File: src/rtl/mult_bus_pkg.sv
// Shared types and constants for the multiply bus sequencer: FSM states,
// slave register map and the default ready timeout.
package mult_bus_pkg;

   typedef enum logic [3:0] {
      IDLE,
      SET_A,
      WR_A,
      SET_B,
      WR_B,
      SET_GO,
      GO,
      WAIT_RDY,
      DONE
   } state_e;

   localparam logic [31:0] ADDR_GO = 32'd0;
   localparam logic [31:0] ADDR_A  = 32'd1;
   localparam logic [31:0] ADDR_B  = 32'd2;

   localparam int TIMEOUT_DEF = 8;

   // Expand a client index into its one-hot done vector.
   function automatic logic [1:0] client_onehot(input logic idx);
      return idx ? 2'b10 : 2'b01;
   endfunction

endpackage

File: src/rtl/mult_bus_sequencer_if.sv
// Register-style slave bus between the sequencer (master) and the multiplier
// slave; the slave decodes the address presented one cycle before valid.
interface mult_bus_sequencer_if;

   logic        valid;
   logic        start;
   logic [31:0] address;
   logic [31:0] register_data;
   logic        ready;
   logic [31:0] result_data;

   modport master (
      output valid,
      output start,
      output address,
      output register_data,
      input  ready,
      input  result_data
   );

   modport slave (
      input  valid,
      input  start,
      input  address,
      input  register_data,
      output ready,
      output result_data
   );

endinterface

File: src/rtl/rr_arbiter2.sv
// Two-client round-robin arbiter: the client not served last has priority;
// the pointer moves only when the caller accepts the grant.
module rr_arbiter2 (
   input  logic       clk,
   input  logic       rst_n,
   input  logic [1:0] req,
   input  logic       advance,
   output logic       gnt_idx,
   output logic       gnt_any
);

   logic prio;

   always_comb begin
      gnt_any = |req;
      gnt_idx = req[prio] ? prio : ~prio;
   end

   always_ff @(posedge clk) begin
      if (!rst_n) begin
         prio <= 1'b0;
      end else if (advance && gnt_any) begin
         prio <= ~gnt_idx;
      end
   end

endmodule

File: src/rtl/mult_bus_sequencer.sv
// Serves two multiply clients over a register-style slave bus: writes A, B,
// kicks GO, waits for ready (bounded by TIMEOUT) and returns the product.
module mult_bus_sequencer
   import mult_bus_pkg::*;
#(
   parameter int TIMEOUT = TIMEOUT_DEF
) (
   input  logic        clk,
   input  logic        rst_n,
   input  logic [1:0]  req,
   input  logic [31:0] op_a0,
   input  logic [31:0] op_b0,
   input  logic [31:0] op_a1,
   input  logic [31:0] op_b1,
   output logic [1:0]  done,
   output logic [31:0] result,
   output logic        err,
   output logic        busy,
   mult_bus_sequencer_if.master bus
);

   localparam int CNT_W = $clog2(TIMEOUT + 1);

   state_e           state;
   logic             cli;
   logic [31:0]      a_cap;
   logic [31:0]      b_cap;
   logic [CNT_W-1:0] wait_cnt;
   logic             gnt_idx;
   logic             gnt_any;

   rr_arbiter2 u_arb (
      .clk     (clk),
      .rst_n   (rst_n),
      .req     (req),
      .advance (state == IDLE),
      .gnt_idx (gnt_idx),
      .gnt_any (gnt_any)
   );

   // Outputs are registered with the transition, so each value below is what
   // the bus shows while the FSM sits in the state being entered.
   always_ff @(posedge clk) begin
      if (!rst_n) begin
         state             <= IDLE;
         wait_cnt          <= '0;
         bus.valid         <= 1'b0;
         bus.start         <= 1'b0;
         bus.address       <= '0;
         bus.register_data <= '0;
         done              <= '0;
         result            <= '0;
         err               <= 1'b0;
         busy              <= 1'b0;
      end else begin
         bus.valid         <= 1'b0;
         bus.start         <= 1'b0;
         bus.address       <= '0;
         bus.register_data <= '0;
         done              <= '0;

         case (state)
            IDLE: begin
               if (gnt_any) begin
                  cli         <= gnt_idx;
                  a_cap       <= gnt_idx ? op_a1 : op_a0;
                  b_cap       <= gnt_idx ? op_b1 : op_b0;
                  bus.address <= ADDR_A;
                  busy        <= 1'b1;
                  state       <= SET_A;
               end
            end
            SET_A: begin
               bus.address       <= ADDR_A;
               bus.valid         <= 1'b1;
               bus.register_data <= a_cap;
               state             <= WR_A;
            end
            WR_A: begin
               bus.address <= ADDR_B;
               state       <= SET_B;
            end
            SET_B: begin
               bus.address       <= ADDR_B;
               bus.valid         <= 1'b1;
               bus.register_data <= b_cap;
               state             <= WR_B;
            end
            WR_B: begin
               bus.address <= ADDR_GO;
               state       <= SET_GO;
            end
            SET_GO: begin
               bus.address <= ADDR_GO;
               bus.valid   <= 1'b1;
               bus.start   <= 1'b1;
               state       <= GO;
            end
            GO: begin
               wait_cnt <= '0;
               state    <= WAIT_RDY;
            end
            WAIT_RDY: begin
               if (bus.ready) begin
                  result <= bus.result_data;
                  err    <= 1'b0;
                  done   <= client_onehot(cli);
                  state  <= DONE;
               end else if (wait_cnt == CNT_W'(TIMEOUT - 1)) begin
                  result <= '0;
                  err    <= 1'b1;
                  done   <= client_onehot(cli);
                  state  <= DONE;
               end else begin
                  wait_cnt <= wait_cnt + 1'b1;
               end
            end
            DONE: begin
               busy  <= 1'b0;
               state <= IDLE;
            end
            default: begin
               busy  <= 1'b0;
               state <= IDLE;
            end
         endcase
      end
   end

endmodule
File: src/flat_wrapper.sv
// flat-port wrapper written by rule: the top's interface ports become plain ports
module mult_bus_sequencer_flat import mult_bus_pkg::*;
#(
   parameter int TIMEOUT = TIMEOUT_DEF
)
  (clk, rst_n, req, op_a0, op_b0, op_a1, op_b1, done, result, err, busy, bus_valid, bus_start, bus_address, bus_register_data, bus_ready, bus_result_data);
  mult_bus_sequencer_if bus_i ();
  input  logic clk;
  input  logic rst_n;
  input  logic [1:0] req;
  input  logic [31:0] op_a0;
  input  logic [31:0] op_b0;
  input  logic [31:0] op_a1;
  input  logic [31:0] op_b1;
  output logic [1:0] done;
  output logic [31:0] result;
  output logic err;
  output logic busy;
  output wire logic [$bits(bus_i.valid)-1:0] bus_valid;
  output wire logic [$bits(bus_i.start)-1:0] bus_start;
  output wire logic [$bits(bus_i.address)-1:0] bus_address;
  output wire logic [$bits(bus_i.register_data)-1:0] bus_register_data;
  input wire logic [$bits(bus_i.ready)-1:0] bus_ready;
  input wire logic [$bits(bus_i.result_data)-1:0] bus_result_data;
  assign bus_valid = bus_i.valid;
  assign bus_start = bus_i.start;
  assign bus_address = bus_i.address;
  assign bus_register_data = bus_i.register_data;
  assign bus_i.ready = bus_ready;
  assign bus_i.result_data = bus_result_data;
  mult_bus_sequencer #(.TIMEOUT(TIMEOUT)) u_core (.clk(clk), .rst_n(rst_n), .req(req), .op_a0(op_a0), .op_b0(op_b0), .op_a1(op_a1), .op_b1(op_b1), .done(done), .result(result), .err(err), .busy(busy), .bus(bus_i));
endmodule
File: config.mk
export PLATFORM = ihp-sg13g2
export DESIGN_NAME = mult_bus_sequencer_flat
export DESIGN_NICKNAME = d
export VERILOG_FILES = /design/src/rtl/mult_bus_pkg.sv /design/src/rtl/mult_bus_sequencer_if.sv /design/src/rtl/rr_arbiter2.sv /design/src/rtl/mult_bus_sequencer.sv /design/src/flat_wrapper.sv
export SDC_FILE = /design/constraint.sdc
export NUM_CORES = 1
export LEC_CHECK = 0
export BUFFER_PORTS_ARGS = -buffer_cell sg13g2_buf_2
export CAP_MARGIN = 10
export CORE_MARGIN = 22
export CORE_UTILIZATION = 55
export DETAILED_ROUTE_END_ITERATION = 16
export HOLD_SLACK_MARGIN = 0.06
export PLACE_DENSITY_LB_ADDON = 0.12
export SYNTH_ARGS = -nofsm -noshare
export SYNTH_HDL_FRONTEND = slang
export SYNTH_SLANG_ARGS = --single-unit
File: constraint.sdc
create_clock -name clk -period 3.5 [get_ports clk]
set_input_delay 0.875 -clock clk [delete_from_list [all_inputs] [get_ports clk]]
set_output_delay 0.875 -clock clk [all_outputs]
set_load 0.02 [all_outputs]
==> results.cfg, run 1 <==
[run_status]
status = finished, violations left
violations = max-fanout violations

[floorplanning]
core_area_um2 = 22100
dieArea_um2 = 37800
io_pins = 267
start_util_pct = 56.3
taps = 0
die_width_um = 195
rows = 39
die_h_um = 195

[timing]
rsz0062_at_grt = false
drv_slew = 0
setup_tns_ps = 0
setup_viol = 0
hold_viol = 0
worst_clock_skew_ps = 5.06
max_freq_mhz = 501
hold_ws_ps = 270
slew_headroom_pct = 79.8
tightest_slew_ps = 505
fanout_violations = 1
fin_crit_sh_pct = 57.1
period_needed_ps = 2000

[setup_path]
crit_buf_inv = 3
critPathMaxFanout = 8
worst_ep_required_time_ps = 3740
worst_path_max_delay_cell = a21oi_1
end_kind = flip-flop
worstSetupPathType = input port to flip-flop
cp_slowest_stage_delay_ps = 390
worstPathCellList = buf_2 -> nor2b_1 -> a21oi_1 -> buf_1 -> buf_1 -> mux2_1 -> mux2_1
cp-start-kind = input port
crit_family = buffers and inverters
arrival_ps = 2240
r2r_slack_ps = 1870

[grt]
antenna_found_initial = 0
grt_pass1_vias = 5810
grt_max_degree = 17
grt.total_usage_pct = 9.76
grt-busiest-layer = Metal2
grt.overflow.total = 0
grt.metal4_usage_pct = 0.163
grt_pass1_wl_mm = 42.0
use_metal2_pct = 24.7
grt_util_metal3_pct = 15.3

[synthesis]
ys_seq_elements = 146
yosys.area.top_type_share_pct = 57.4
synthTopCellsByCount = dfrbpq_1, mux2_1, buf_1
yosysMostFrequentCell = dfrbpq_1
synth_area_leaders = dfrbpq_1, mux2_1, buf_1, a21oi_1, a22oi_1
synth_area_leader_cell = dfrbpq_1
syn_area_um2 = 12500
avgSynthCellArea_um2 = 21.2
synthCells = 587
yosysWarningCount = 1
ys_types = 30
yosysSeqAreaShare_pct = 57.4
synth_top_flop_cell = dfrbpq_1

[clock_network]
cts.clk_slew.worst_paths_ps = 20
htreeDepth = 5
clk_latency_ps = 360
cts_buffer_depth = 3
cts_buffers = 49
clock-root-buffer = buf_8
ctsHoldBuffers = 0
post_cts_resized = 0
cts_tree = done
cts_sinks = 146
postCtsSetupBuffers = 0

[drt]
routed_via_density = 5.13
drt_iter0_markers = 230
antenna_left = 0
drcViolationCount = 0
drt_pass1_iterations = 4
routed_wl_mm = 27.7
wl_per_cell_um = 26.8
vias = 5315

[place]
numPortBuffers = 236
hpwl_mm = 22.5
post_dp_cell_area_um2 = 15400
routabilityCongestion = 0.647

[layout]
nNetsFinal = 1190
diodes = 0
drive_gt1_share_pct = 28.3
fin_area_um2 = 17000
areaGrowthSynthToFinish_pct = 36.3

[power]
p_per_area_nw_per_um2 = 302
peakVddDrop_mv = 5.28
p_leak_nw = 458

[job]
cap_viol_max_count = 0

[worst_hold_path]
hold_path_class = flip-flop to flip-flop
## path summary, 6_finish.rpt
| path | from | to | cells past startpoint |
|---|---|---|---|
| hold / removal | u_core.cli | u_core.done[0] | 1 |
| setup / recovery | req[1] | u_core.b_cap[14] | 7 |
| hold reg to reg | u_core.cli | u_core.done[0] | 1 |
| setup reg to reg | u_core.u_arb.prio | u_core.b_cap[14] | 6 |
## logic make-up after synthesis
kind of cell	count (synthesis)	synth area share [%]
multiplexers	130	18.9
AND/OR/NAND/NOR	117	7.95
buffers and inverters	83	7.09
flip-flops	146	57.4
other	2	0.117
AO/OA/AOI/OAI	109	8.50
## cell usage in the layout, fill, tap and decap left out, types with 2 or more instances in the layout
cell type	n
nand2_1	36
nor2_1	38
and2_1	3
dfrbpq_1	146
a21oi_1	42
inv_1	21
o21ai_1	32
buf_16	16
or2_1	4
mux2_1	130
a22oi_1	32
buf_1	52
nand2b_2	2
buf_2	237
tiehi	146
nand4_1	4
nor3_1	7
nor3_2	3
nand3_1	6
buf_8	33
a21o_1	2
nor2b_1	6
tielo	30
nand2b_1	4
## through the flow
stage / total power (W) / utilization [%] / cells / worst slack (ps)
floorplan: 0.00307 / - / 761 / 1790
finish: 0.00513 / 76.7 / 1037 / 1500
global placement: 0.00318 / 69.6 / 974 / 1150
CTS: 0.00515 / 76.7 / 1037 / 1460
global route: 0.00530 / 76.7 / 1037 / 1360
detailed placement: 0.00320 / 69.6 / 974 / 1080
## registers in the layout, summed over array words and instances, names as in the netlist
signal	cells
u_core.a_cap	32
u_core.b_cap	32
u_core.bus.register_data	32
u_core.result	32
u_core.state	4
u_core.wait_cnt	4
u_core.bus.address	2
u_core.done	2
u_core.bus.start	1
u_core.bus.valid	1
u_core.busy	1
u_core.cli	1
u_core.err	1
u_core.u_arb.prio	1
## layer usage
| metal | vias up | wire length, um |
|---|---|---|
| Metal1 | 2867 | - |
| Metal2 | 2366 | 14800 |
| Metal3 | 82 | 12400 |
| Metal4 | 0 | 553 |
| Metal5 | - | 0 |
## worst reg2reg max path, stage delays in order, from the launching register on
cell      delay (ps)
dfrbpq_1         170
nor2b_1           70
a21oi_1          390
buf_1            280
buf_1            250
mux2_1           220
mux2_1           120
## final cells by class
cell class	count	area (um^2)
clock buffers	49	1500
repair buffers	289	2530
multi-input cells	356	4410
clock inverters	14	76.2
tie cells	176	1280
fillers	895	5160
inverters	7	38.1
flip-flops and latches	146	7150
## report_power, final
| group | switching [W] | internal (W) | total (W) |
|---|---|---|---|
| Clock | 0.000575 | 0.00136 | 0.00194 |
| Sequential | 0.0000951 | 0.00261 | 0.00270 |
| Combinational | 0.000202 | 0.000283 | 0.000486 |
Note: power is estimated with default switching activity, not from simulation.
==> inputs of run 2 (changes only) <==
CORE_UTILIZATION = 46   (was 55)
clock period = 1.8 ns   (was 3.5 ns; I/O delays follow)
==> run 2 against run 1 <==
Critical path depth fell by 1; worst hold slack got worse by 8.1 ps; the flow still finishes with violations (max-fanout violations); cell count increased by 0.68%; sequential power is 94% higher.
==> results.cfg, run 2 (synthesis gave the netlist of run 1 again) <==
[grt]
antenna_found_initial = 0
grt_max_degree = 17
grt.total_usage_pct = 8.31
grt_pass1_wl_mm = 40.2
grt_pass1_vias = 5709
grt.overflow.total = 0

[power]
peakVddDrop_mv = 8.12
p_leak_nw = 726
p_per_area_nw_per_um2 = 584
finalPower_w = 0.0100

[timing]
fin_crit_sh_pct = 75.9
worst_clock_skew_ps = 5.09
hold_viol = 0
slew_headroom_pct = 86.2
fanout_violations = 1
period_needed_ps = 1370
setup_tns_ps = 0
tightest_slew_ps = 347
max_freq_mhz = 732
drv_slew = 0
rsz0062_at_grt = false
setup_viol = 0
finalWorstSetupSlack_ps = 433

[drt]
drcViolationCount = 0
routed_via_density = 5.01
routed_wl_mm = 27.8
vias = 5227
drt_pass1_iterations = 4
wl_per_cell_um = 26.6
drt_iter0_markers = 161
antenna_left = 0

[job]
cap_viol_max_count = 0

[clock_network]
clk_latency_ps = 370
ctsHoldBuffers = 0
cts_buffer_depth = 3
htreeDepth = 5
clock-root-buffer = buf_8
post_cts_resized = 0
cts_sinks = 146
cts_tree = done
postCtsSetupBuffers = 0
cts_buffers = 49
cts.clk_slew.worst_paths_ps = 30

[setup_path]
worst_ep_required_time_ps = 2040
rr_worst_depth = 6
worstSetupPathType = flip-flop to flip-flop
arrival_ps = 1610
end_kind = flip-flop
critPathMaxFanout = 8
cp-start-kind = flip-flop

[layout]
final_common_cell = buf_2
diodes = 0
nNetsFinal = 1197
fill_cells = 1305
fin_area_um2 = 17100
drive_gt1_share_pct = 29.3
areaGrowthSynthToFinish_pct = 37.3
final_cell_mix = buf_2, dfrbpq_1, tiehi

[worst_hold_path]
hold_path_depth = 3
hold_path_class = input port to flip-flop

[floorplanning]
start_util_pct = 46.7
die_h_um = 209
dieArea_um2 = 43500
taps = 0
core_area_um2 = 26700
die_width_um = 209
io_pins = 267
rows = 43

[place]
hpwl_mm = 22.4
numPortBuffers = 236
routabilityCongestion = 0.593
pre_cts_slack_ps = 240
post_dp_cell_area_um2 = 15500

[run_status]
violations = max-fanout violations
status = finished, violations left
run 2: cell types whose count changed in the layout (fill, tap and decap cells not counted), sizes merged:
cell and change:
buf +7
run 2: critical path: stages, from the launching register on:
cell,delay [ps]
dfrbpq_1,270
nand2_2,170
or2_1,210
buf_1,170
buf_1,180
o21ai_1,140
a21oi_1,90
run 2: power breakdown:
part	total [W]	internal [W]	switching, W
Clock	0.00379	0.00265	0.00113
Sequential	0.00525	0.00507	0.000177
Combinational	0.000965	0.000569	0.000396
run 2: through the flow:
stage                     utilization [%]  std cells  hold slack [ps]
after floorplan                         -        761              237
after global placement               58.2        981              249
after detailed placement             58.2        981              262
after CTS                            64.1       1044              240
after global routing                 64.1       1044              241
final                                64.1       1044              262
run 2: layout make-up:
cell class              instances  area [um^2]  share of cell area, %
tie cells                     176         1280                   7.47
multi-input cells             356         4410                   25.8
repair buffers                296         2650                   15.5
clock inverters                14         76.2                  0.445
clock buffers                  49         1500                   8.79
inverters                       7         38.1                  0.223
flip-flops and latches        146         7150                   41.8
run 2: routing by layer:
metal | track usage, % | vias to the layer above | wire length (um)
Metal3 | 13.8 | 49 | 12900
Metal5 | 0 | - | 0
Metal4 | 0 | 0 | 232
Metal2 | 20.2 | 2302 | 14600
Metal1 | - | 2876 | -
run 2: worst paths after layout:
path	startpoint	end	slack, ps
worst max-delay path	u_core.state[2]	u_core.result[18]	430
worst min-delay path	bus_result_data[14]	u_core.result[14]	260
worst max register to register	u_core.state[2]	u_core.result[18]	430
worst min register to register	u_core.cli	u_core.done[0]	280
